`config.mk`:
```
export PLATFORM = ihp-sg13g2
export DESIGN_NAME = program_loader
export DESIGN_NICKNAME = d
export VERILOG_FILES = /design/src/rtl/program_loader.sv
export SDC_FILE = /design/constraint.sdc
export NUM_CORES = 1
export LEC_CHECK = 0
export BUFFER_PORTS_ARGS = -buffer_cell sg13g2_buf_2
export CAP_MARGIN = 0
export CORE_MARGIN = 35
export CORE_UTILIZATION = 56
export DETAILED_ROUTE_END_ITERATION = 10
export GPL_ROUTABILITY_DRIVEN = 0
export GPL_TIMING_DRIVEN = 0
export PLACE_DENSITY_LB_ADDON = 0.12
export SETUP_SLACK_MARGIN = 0.4
export SYNTH_ARGS = -nofsm -noshare
export SYNTH_HDL_FRONTEND = slang
export SYNTH_SLANG_ARGS = --single-unit
```
`constraint.sdc`:
```
create_clock -name clk -period 3.3 [get_ports clk]
set_input_delay 0.825 -clock clk [delete_from_list [all_inputs] [get_ports clk]]
set_output_delay 0.825 -clock clk [all_outputs]
set_load 0.05 [all_outputs]
```
`src/rtl/program_loader.sv`:
```
// Packs {acc_select, opcode, immediate} beats into 8-bit words and writes them to program RAM from address 0.
// Write latency 1 cycle; in_ready is decoded from registered state, so a held beat waits until LOAD.
module program_loader #(
    parameter int ADDR_WIDTH = 4
) (
    input  logic                  clk,
    input  logic                  reset,
    input  logic                  start,
    input  logic                  in_valid,
    output logic                  in_ready,
    input  logic                  in_acc_select,
    input  logic [2:0]            in_opcode,
    input  logic [3:0]            in_immediate,
    input  logic                  in_last,
    output logic                  mem_we,
    output logic [ADDR_WIDTH-1:0] mem_addr,
    output logic [7:0]            mem_wdata,
    output logic [ADDR_WIDTH:0]   load_count,
    output logic [7:0]            checksum,
    output logic                  busy,
    output logic                  done,
    output logic                  overflow
);

    typedef enum logic [1:0] {
        S_IDLE = 2'd0,
        S_LOAD = 2'd1,
        S_DONE = 2'd2
    } state_t;

    state_t                r_state;
    state_t                w_next;
    logic [ADDR_WIDTH-1:0] r_wr_ptr;
    logic [ADDR_WIDTH:0]   r_load_count;
    logic [7:0]            r_checksum;
    logic                  r_overflow;
    logic                  r_mem_we;
    logic [ADDR_WIDTH-1:0] r_mem_addr;
    logic [7:0]            r_mem_wdata;

    logic                  w_accept;
    logic                  w_full;
    logic                  w_clear;
    logic [7:0]            w_word;

    assign w_accept = in_valid && (r_state == S_LOAD);
    // The pointer sits at DEPTH-1 exactly when the current beat fills memory.
    assign w_full   = &r_wr_ptr;
    assign w_clear  = start && (r_state != S_LOAD);
    assign w_word   = {in_acc_select, in_opcode, in_immediate};

    always_comb begin
        w_next = r_state;
        case (r_state)
            S_IDLE:  if (start) w_next = S_LOAD;
            S_LOAD:  if (w_accept && (in_last || w_full)) w_next = S_DONE;
            S_DONE:  w_next = start ? S_LOAD : S_IDLE;
            default: w_next = S_IDLE;
        endcase
    end

    always_ff @(posedge clk or posedge reset) begin
        if (reset) begin
            r_state      <= S_IDLE;
            r_wr_ptr     <= '0;
            r_load_count <= '0;
            r_checksum   <= '0;
            r_overflow   <= 1'b0;
            r_mem_we     <= 1'b0;
            r_mem_addr   <= '0;
            r_mem_wdata  <= '0;
        end else begin
            r_state  <= w_next;
            r_mem_we <= w_accept;
            if (w_accept) begin
                r_mem_addr   <= r_wr_ptr;
                r_mem_wdata  <= w_word;
                r_wr_ptr     <= r_wr_ptr + 1'b1;
                r_load_count <= r_load_count + 1'b1;
                r_checksum   <= r_checksum ^ w_word;
                if (w_full && !in_last) r_overflow <= 1'b1;
            end
            if (w_clear) begin
                r_wr_ptr     <= '0;
                r_load_count <= '0;
                r_checksum   <= '0;
                r_overflow   <= 1'b0;
            end
        end
    end

    assign in_ready   = (r_state == S_LOAD);
    assign busy       = in_ready;
    assign done       = (r_state == S_DONE);
    assign mem_we     = r_mem_we;
    assign mem_addr   = r_mem_addr;
    assign mem_wdata  = r_mem_wdata;
    assign load_count = r_load_count;
    assign checksum   = r_checksum;
    assign overflow   = r_overflow;

endmodule
```
==> run summary, run 1 <==
The area of the mapped netlist came out at 2687 um^2. The number of buffers inserted to repair setup after CTS is 0. The commonest register cell after synthesis is sg13g2_dfrbpq_1. The share of layout cells above drive strength 1 is 0.2673. The largest buffer count on any clock path is 2. The global-route total usage across every layer is 0.04025. The total of hold buffers inserted after clock tree synthesis came out at 0. The growth of design area from synthesis to finish came out at 21.61%. The number of H-tree levels came out at 3.

The number of max-fanout violations in the final report is 0. The wire length reported by the detailed router came out at 5.863 mm. The most area-hungry cell type in the Yosys netlist is sg13g2_dfrbpq_1. The power density relative to cell area is 438.8 nW/um^2. The slew at the pin closest to its max-slew limit came out at 249.0 ps. The routed layout has 1257 vias. The die is 139.3 um wide. The synthesis-stage register bit count is 33. Setup slack on the critical path of the routed design comes to 1408 ps. Setup violations remaining at the end of the flow were counted as 0. The count of nets left with antenna violations after detail routing is 0. The peak supply drop is 0.003759 V.

The final global-route overflow total is 0. The data required time at the worst endpoint is 2470 ps. The die area came out at 19400 um^2. The I/O pin count came out at 43. The floorplan has 17 rows. The average routed wire per standard cell is 27.02 um. CTS placed an instance of sg13g2_buf_2 at the clock tree root. The post-synthesis average cell area came out at 18.16 um^2.

Across all register-to-register paths, the minimum setup slack is 2160 ps. The total number of clock tree sinks came out at 33. The number of distinct library cells after synthesis came out at 22. The worst pin sits at a relative slew slack of 0.9007. The data arrival time at the worst-slack endpoint came out at 1070 ps.

The tool flagged a number of max-cap violations equal to 0. The clock latency on the worst-skew pair is 240 ps. The top cell type's share of synthesized area is 0.6016. The count of instances resized after the clock tree is built came out at 0.

The violation count after the first detailed-routing iteration is 93. Setup repair after global routing left no endpoint under its margin. The worst setup path is captured at an output pin. In the routed design, unresolved DRC markers number 0. The number of instances in the synthesized netlist came out at 148. In this run the critical register-to-register path is launched from r_state[0]. The total core area came out at 4442 um^2. The starting density of the core is 0.6050.

The period utilization came out at 0.5734. The clock tree from TritonCTS is done. Metal2 is the most crowded layer. The worst setup path is launched from a flip-flop. The analysis attributes to cell leakage a power of 0.09400 uW. The critical path is of the flip-flop to output pin type. Of the synthesized area, sequential elements account for 0.6016. In the layout the commonest cells are sg13g2_buf_2 (54), sg13g2_dfrbpq_1 (33), sg13g2_inv_1 (26), sg13g2_o21ai_1 (26), sg13g2_a21oi_1 (14).

In the post-synthesis netlist, the biggest area contributors are sg13g2_dfrbpq_1 (60%), sg13g2_o21ai_1 (8.8%), sg13g2_or3_1 (4.7%), sg13g2_a21oi_1 (4.7%), sg13g2_inv_1 (3.8%). Leaving out fill and tap cells, the most frequent cell in the layout is sg13g2_buf_2. The synthesis warning total came out at 1.

Entering global routing, the biggest net connects 9 pins. The Metal3 track demand over resource in global routing is 0.06169. The start point of the critical path is r_state[0]. The global routing usage on Metal2 is 0.1036. The die is 139.3 um tall. The net count of the finished layout came out at 225. The run finished with clean final reports. The post-synth net total came out at 161.

The max-slew violation count is 0. The clock buffer count from CTS came out at 9. For this run, global-route usage on Metal4 was measured as 0. In this run the worst hold path is classified as flip-flop to flip-flop. For this run, the top clock speed supported by timing is 0.5284 GHz. The capture point of the critical path is in_ready. Measured in cells, the most critical reg-to-reg path has a length of 7. The clock-pin slew of the registers on the worst-case setup and hold paths is 60 ps.

The wire length of the first global-routing pass is 8.618 mm. The number of global-route vias before repair came to 1246. The endpoint identified for the worst register-to-register timing path is r_wr_ptr[3].

The number of antenna diodes in the final layout is 0. Between clock sinks in the finished design, the worst skew comes to 7.383 ps. The first-pass iteration count of the detailed router came out at 4. The half-perimeter wire length after detailed placement came out at 4.752 mm. The final critical path time including I/O delays and setup is 1892 ps. The post-detailed-route via-to-cell ratio came out at 5.793. The total negative setup slack is 0 ps. In this run the tool buffered the top-level ports with 42 buffer cells. The post-placement setup slack is 1538 ps. The hold violation count in the final report was 0. The tap cell count came out at 0. The number of antenna violations at the first check in global routing came to 0. The largest fanout of any net on the critical path is 8. The worst hold path begins at mem_addr[3].
-- cell type report --
type	instances	area (um^2)
plain buffers	7	70.76
clock inverters	7	38.10
fillers	191	1174
flip-flops and latches	33	1617
multi-input cells	88	885.4
clock buffers	9	81.65
repair buffers	53	460.9
inverters	20	114.3
-- kinds of logic (layout without fill, tap and decap cells) --
kind of cell | Yosys count | after routing | share of synthesized area
AOI/OAI and AO/OA | 42 | 42 | 0.1445
xor gates and xnor gates | 1 | 1 | 0.005402
buffers and inverters | 27 | 96 | 0.06887
DFF | 33 | 33 | 0.6016
muxes | 5 | 5 | 0.03376
and+or+nand+nor | 40 | 40 | 0.1458
-- stage by stage --
step	instance area, um^2	instances	total power [uW]	hold slack, ps	util
2_1_floorplan	2687	148	1124	301.1	-
3_3_place_gp	3068	190	1272	272.9	0.6908
3_5_place_dp	3148	201	1299	279.4	0.7087
4_1_cts	3268	217	1447	294.8	0.7357
5_1_grt	3268	217	1496	315.4	0.7357
6_report	3268	217	1434	289.4	0.7357
-- cell usage after synthesis, types with 2 or more instances --
cell / number
sg13g2_nand3_1: 6
sg13g2_buf_4: 2
sg13g2_a21o_1: 2
sg13g2_inv_1: 19
sg13g2_or3_1: 10
sg13g2_dfrbpq_1: 33
sg13g2_buf_2: 3
sg13g2_buf_1: 2
sg13g2_o21ai_1: 26
sg13g2_nand2b_1: 4
sg13g2_mux2_1: 5
sg13g2_a21oi_1: 14
sg13g2_nor2_1: 5
sg13g2_nand2_1: 9
-- power breakdown --
part | total, uW | internal [uW] | switching [uW]
clock network | 155 | 60.0 | 94.9
logic | 500 | 149 | 352
registers | 779 | 720 | 58.4
-- how the worst min path moves through the flow --
| stage | endpoint | slack, ps | cells after the start |
|---|---|---|---|
| floorplan | r_wr_ptr[3] | 300 | 2 |
| global placement | mem_wdata[6] | 270 | 2 |
| detailed placement | mem_addr[3] | 280 | 2 |
| CTS | mem_addr[3] | 290 | 2 |
| global route | mem_wdata[6] | 320 | 2 |
| finish | mem_addr[3] | 290 | 2 |
-- worst max-delay path: stages, from the launching register on --
cell and delay [ps]:
sg13g2_dfrbpq_1 240, sg13g2_nand2b_2 130, sg13g2_inv_4 50, sg13g2_buf_1 160, sg13g2_buf_1 110, sg13g2_buf_2 150
-- metal layers --
layer	up-vias	part of all wire	wire length, um
Metal3	23	0.42	2474
Metal1	656	-	-
Metal5	-	0.0012	7
Metal2	576	0.56	3312
Metal4	2	0.012	68
-- flip-flops by register name, summed over array words and instances (netlist names) --
register,count
r_wr_ptr,4
load_count,5
mem_wdata,8
mem_we,1
overflow,1
mem_addr,4
r_state,2
checksum,8
(Power assumes the default switching activity.)
==> inputs of run 2 (changes only) <==
- ABC_AREA: default -> 1
- CORE_UTILIZATION: 56 -> 52
- clock period: 3.3 -> 1.9 ns (I/O delays scaled with it)
==> run summary, run 2 <==
The worst hold path belongs to the class flip-flop to flip-flop. The number of antenna violations at the first check in global routing came out at 0. Setup violations remaining at the end of the flow were counted as 0. The average instance in the mapped netlist occupies 19.60 um^2. Of the total power, the share spent switching nets is 0.3474. The total number of clock tree sinks came out at 33. The net count of the finished layout came out at 210. The multi-input gate area in the final layout is 834.6 um^2.

The placed cell count is 186. The worst register-to-register path ends at checksum[7]. The largest buffer count on any clock path came out at 2. The peak supply drop came out at 0.01188 V. The number of H-tree levels came out at 3. The largest fanout of any net on the critical path came out at 4.

The total number of placement rows is 18. The average routed wire per standard cell came out at 27.17 um. 0 antenna diodes ended up in the layout. The worst flop-to-flop path startpoint is r_state[0]. The total of fill cells in the finished design is 239. The area of the mapped netlist came out at 2645 um^2. The starting density of the core came out at 0.5473. The max-slew violation count came out at 0. The maximum number of pins on one net before global-route repair is 9. After clock tree synthesis, the clock-pin slew on the worst setup and hold paths is 40 ps.

The number of global-route vias before repair was 1195. The number of distinct library cells after synthesis came out at 23. The flow ran to the end, and the final reports show no timing, DRC or antenna violations. The total of buffers placed on input and output ports is 42.

The period utilization is 0.7091. In the routed layout, each cell is associated on average with a via count of 5.431. The clock latency on the worst-skew pair is 220 ps. Yosys instantiated no cell more often than sg13g2_dfrbpq_1. The capture point of the critical path is in_ready. The nature of the critical path endpoint is an output pin. The die outline width is 141.3 um.

The number of max-fanout violations in the final report came out at 0. The total overflow left after global routing is 0. For this run, the leading register cell type out of synthesis is sg13g2_dfrbpq_1.

The synthesis warning total is 1. Leaving out fill and tap cells, the most frequent cell in the layout is sg13g2_buf_2. STA classifies the critical path startpoint as a flip-flop. The top cell types in the final layout, fill and taps aside, are sg13g2_buf_2 (42), sg13g2_dfrbpq_1 (33), sg13g2_inv_1 (20). The setup slack of the worst register-to-register path came out at 700 ps. Power spread over the standard cell area amounts to 873.9 nW/um^2. The clock group share of total power is 0.123. The die area came out at 19970 um^2. The filler-free cell count of the finished design came out at 202.

Of the post-synthesis cell area, the dominant cell type holds 0.6111. In this run the vertical extent of the chip is 141.3 um. Setup repair after global routing left no endpoint under its margin. For this run, the total global-route usage over all layers was measured as 0.03845. The I/O pin count is 43. Ranked by total cell area, the synthesized netlist is headed by sg13g2_dfrbpq_1 (61%), sg13g2_mux2_1 (4.8%), sg13g2_a21oi_1 (4.1%), sg13g2_nor3_1 (4.1%), sg13g2_buf_8 (3.6%). At the worst endpoint, the required time is 1420 ps.

The combinational share of power came out at 0.375. The count of instances resized after the clock tree is built came out at 0. The placed standard-cell area is 3092 um^2. For this design the static power due to leakage is 0.1176 uW. The post-route worst setup slack is 552.7 ps. The area growth from synthesis to layout is 23.25%.

Measured in cells, the most critical reg-to-reg path has a length of 6. The total negative setup slack is 0 ps. The path type of the worst setup path is flip-flop to output pin. The sequential cell area came out at 1617 um^2. The violation count after the first detailed-routing iteration came out at 32. The number of buffers inserted to repair setup after CTS came out at 0. The top achievable clock speed came out at 0.7422 GHz.

The slew at the pin closest to its max-slew limit came out at 236.8 ps. The wire length reported by the detailed router is 5.489 mm. The number of instances in the synthesized netlist is 135. The sequential fraction of the synthesis area came out at 0.6111. The first global-routing pass estimated 8.179 mm of wire. The count of nets left with antenna violations after detail routing is 0. The final cell area excluding filler cells came out at 3260 um^2. The share of layout cells above drive strength 1 is 0.3218. The detailed-route via count came out at 1097. The hold violation count in the final report was 0. The worst setup skew after layout is 3.574 ps.

During tapcell insertion the tool placed 0 well taps. The post-placement setup slack came out at 375.0 ps. TritonCTS built the clock tree. Clock tree synthesis selected as its root buffer the cell sg13g2_buf_4. The total of hold buffers inserted after clock tree synthesis came out at 0. Max-cap violations in this run came to 0. The part of the total power dissipated in sequential elements came out at 0.502. The data arrival time at the worst-slack endpoint came out at 870 ps. The commonest cells after synthesis are sg13g2_dfrbpq_1 (33), sg13g2_inv_1 (13), sg13g2_a21oi_1 (12), sg13g2_nor3_1 (12), sg13g2_nand2_1 (10).

The total core area came out at 4834 um^2. For this run, design rule violations remaining after detail routing come to 0. The first-pass iteration count of the detailed router is 4. The half-perimeter wire length after detailed placement came out at 4.486 mm.

The most critical setup path has its startpoint at r_state[0]. The biggest area contributor in the post-synthesis netlist is sg13g2_dfrbpq_1. Counting flops and latches in the post-synthesis netlist gives 33. The clock buffer count from CTS is 9. For this design the total switching power over the nets is 990.0 uW. The final critical path time including I/O delays and setup is 1347 ps. Counting every net in the synthesized netlist gives 148. The cell internal power dissipation is 1859 uW. The worst slew margin relative to its limit is 0.9056.
## run 2: changes by cell type in the layout (fill, tap and decap cells not counted), sizes merged, moves of 6 or more
cell and delta:
nor3 +15, or3 -10, nor2b +6, o21ai -20
## run 2: worst max-delay path, cell delays in order (launching register included)
cell and delay, ps:
sg13g2_dfrbpq_1 210, sg13g2_inv_1 50, sg13g2_nor2_1 140, sg13g2_buf_1 110, sg13g2_buf_2 150
## run 2: worst min-delay path by stage
stage	from	to	slack, ps	depth (start not counted)
after floorplan	r_wr_ptr[2]	r_wr_ptr[2]	280	2
after global placement	overflow	overflow	280	2
after global routing	checksum[1]	checksum[1]	320	2
after detailed placement	mem_wdata[1]	mem_wdata[1]	290	2
after CTS	mem_wdata[1]	mem_wdata[1]	300	2
final	mem_wdata[1]	mem_wdata[1]	300	2
## run 2: metrics by stage
step	hold WS [ps]	utilization	total power [uW]
final	300.1	0.6746	2849
after floorplan	277.7	-	2187
after global routing	318.3	0.6746	2980
after detailed placement	290.7	0.6396	2532
after global placement	279.1	0.6261	2490
after CTS	302.5	0.6746	2885
## run 2: cell families after synthesis
group	Yosys count	share of synthesized area
DFF	33	0.6111
AOI/OAI and AO/OA	20	0.07202
buffers and inverters	20	0.07339
muxes	7	0.04801
and+or+nand+nor	55	0.1955
## run 2: power by group through the flow
stage / Clock [uW] / Combinational [uW] / Sequential [uW]
finish: 350 / 1070 / 1430
global route: 384 / 1140 / 1450
CTS: 359 / 1090 / 1430
detailed placement: 0 / 1090 / 1440
global placement: 0 / 1060 / 1430
floorplan: 0 / 381 / 1810
## run 2: metal layers
layer / global-route usage / up-vias / routed length, um
Metal5: 0 / - / 0
Metal4: 0 / 0 / 31
Metal3: 0.06784 / 10 / 2680
Metal2: 0.08788 / 481 / 2777
Metal1: - / 606 / -
## run 2: area by class of cell
type / instances / share of cell area
plain buffers: 5 / 0.03116
clock buffers: 9 / 0.04007
flip-flops and latches: 33 / 0.4958
clock inverters: 7 / 0.01169
multi-input cells: 82 / 0.2560
repair buffers: 51 / 0.1369
inverters: 15 / 0.02838
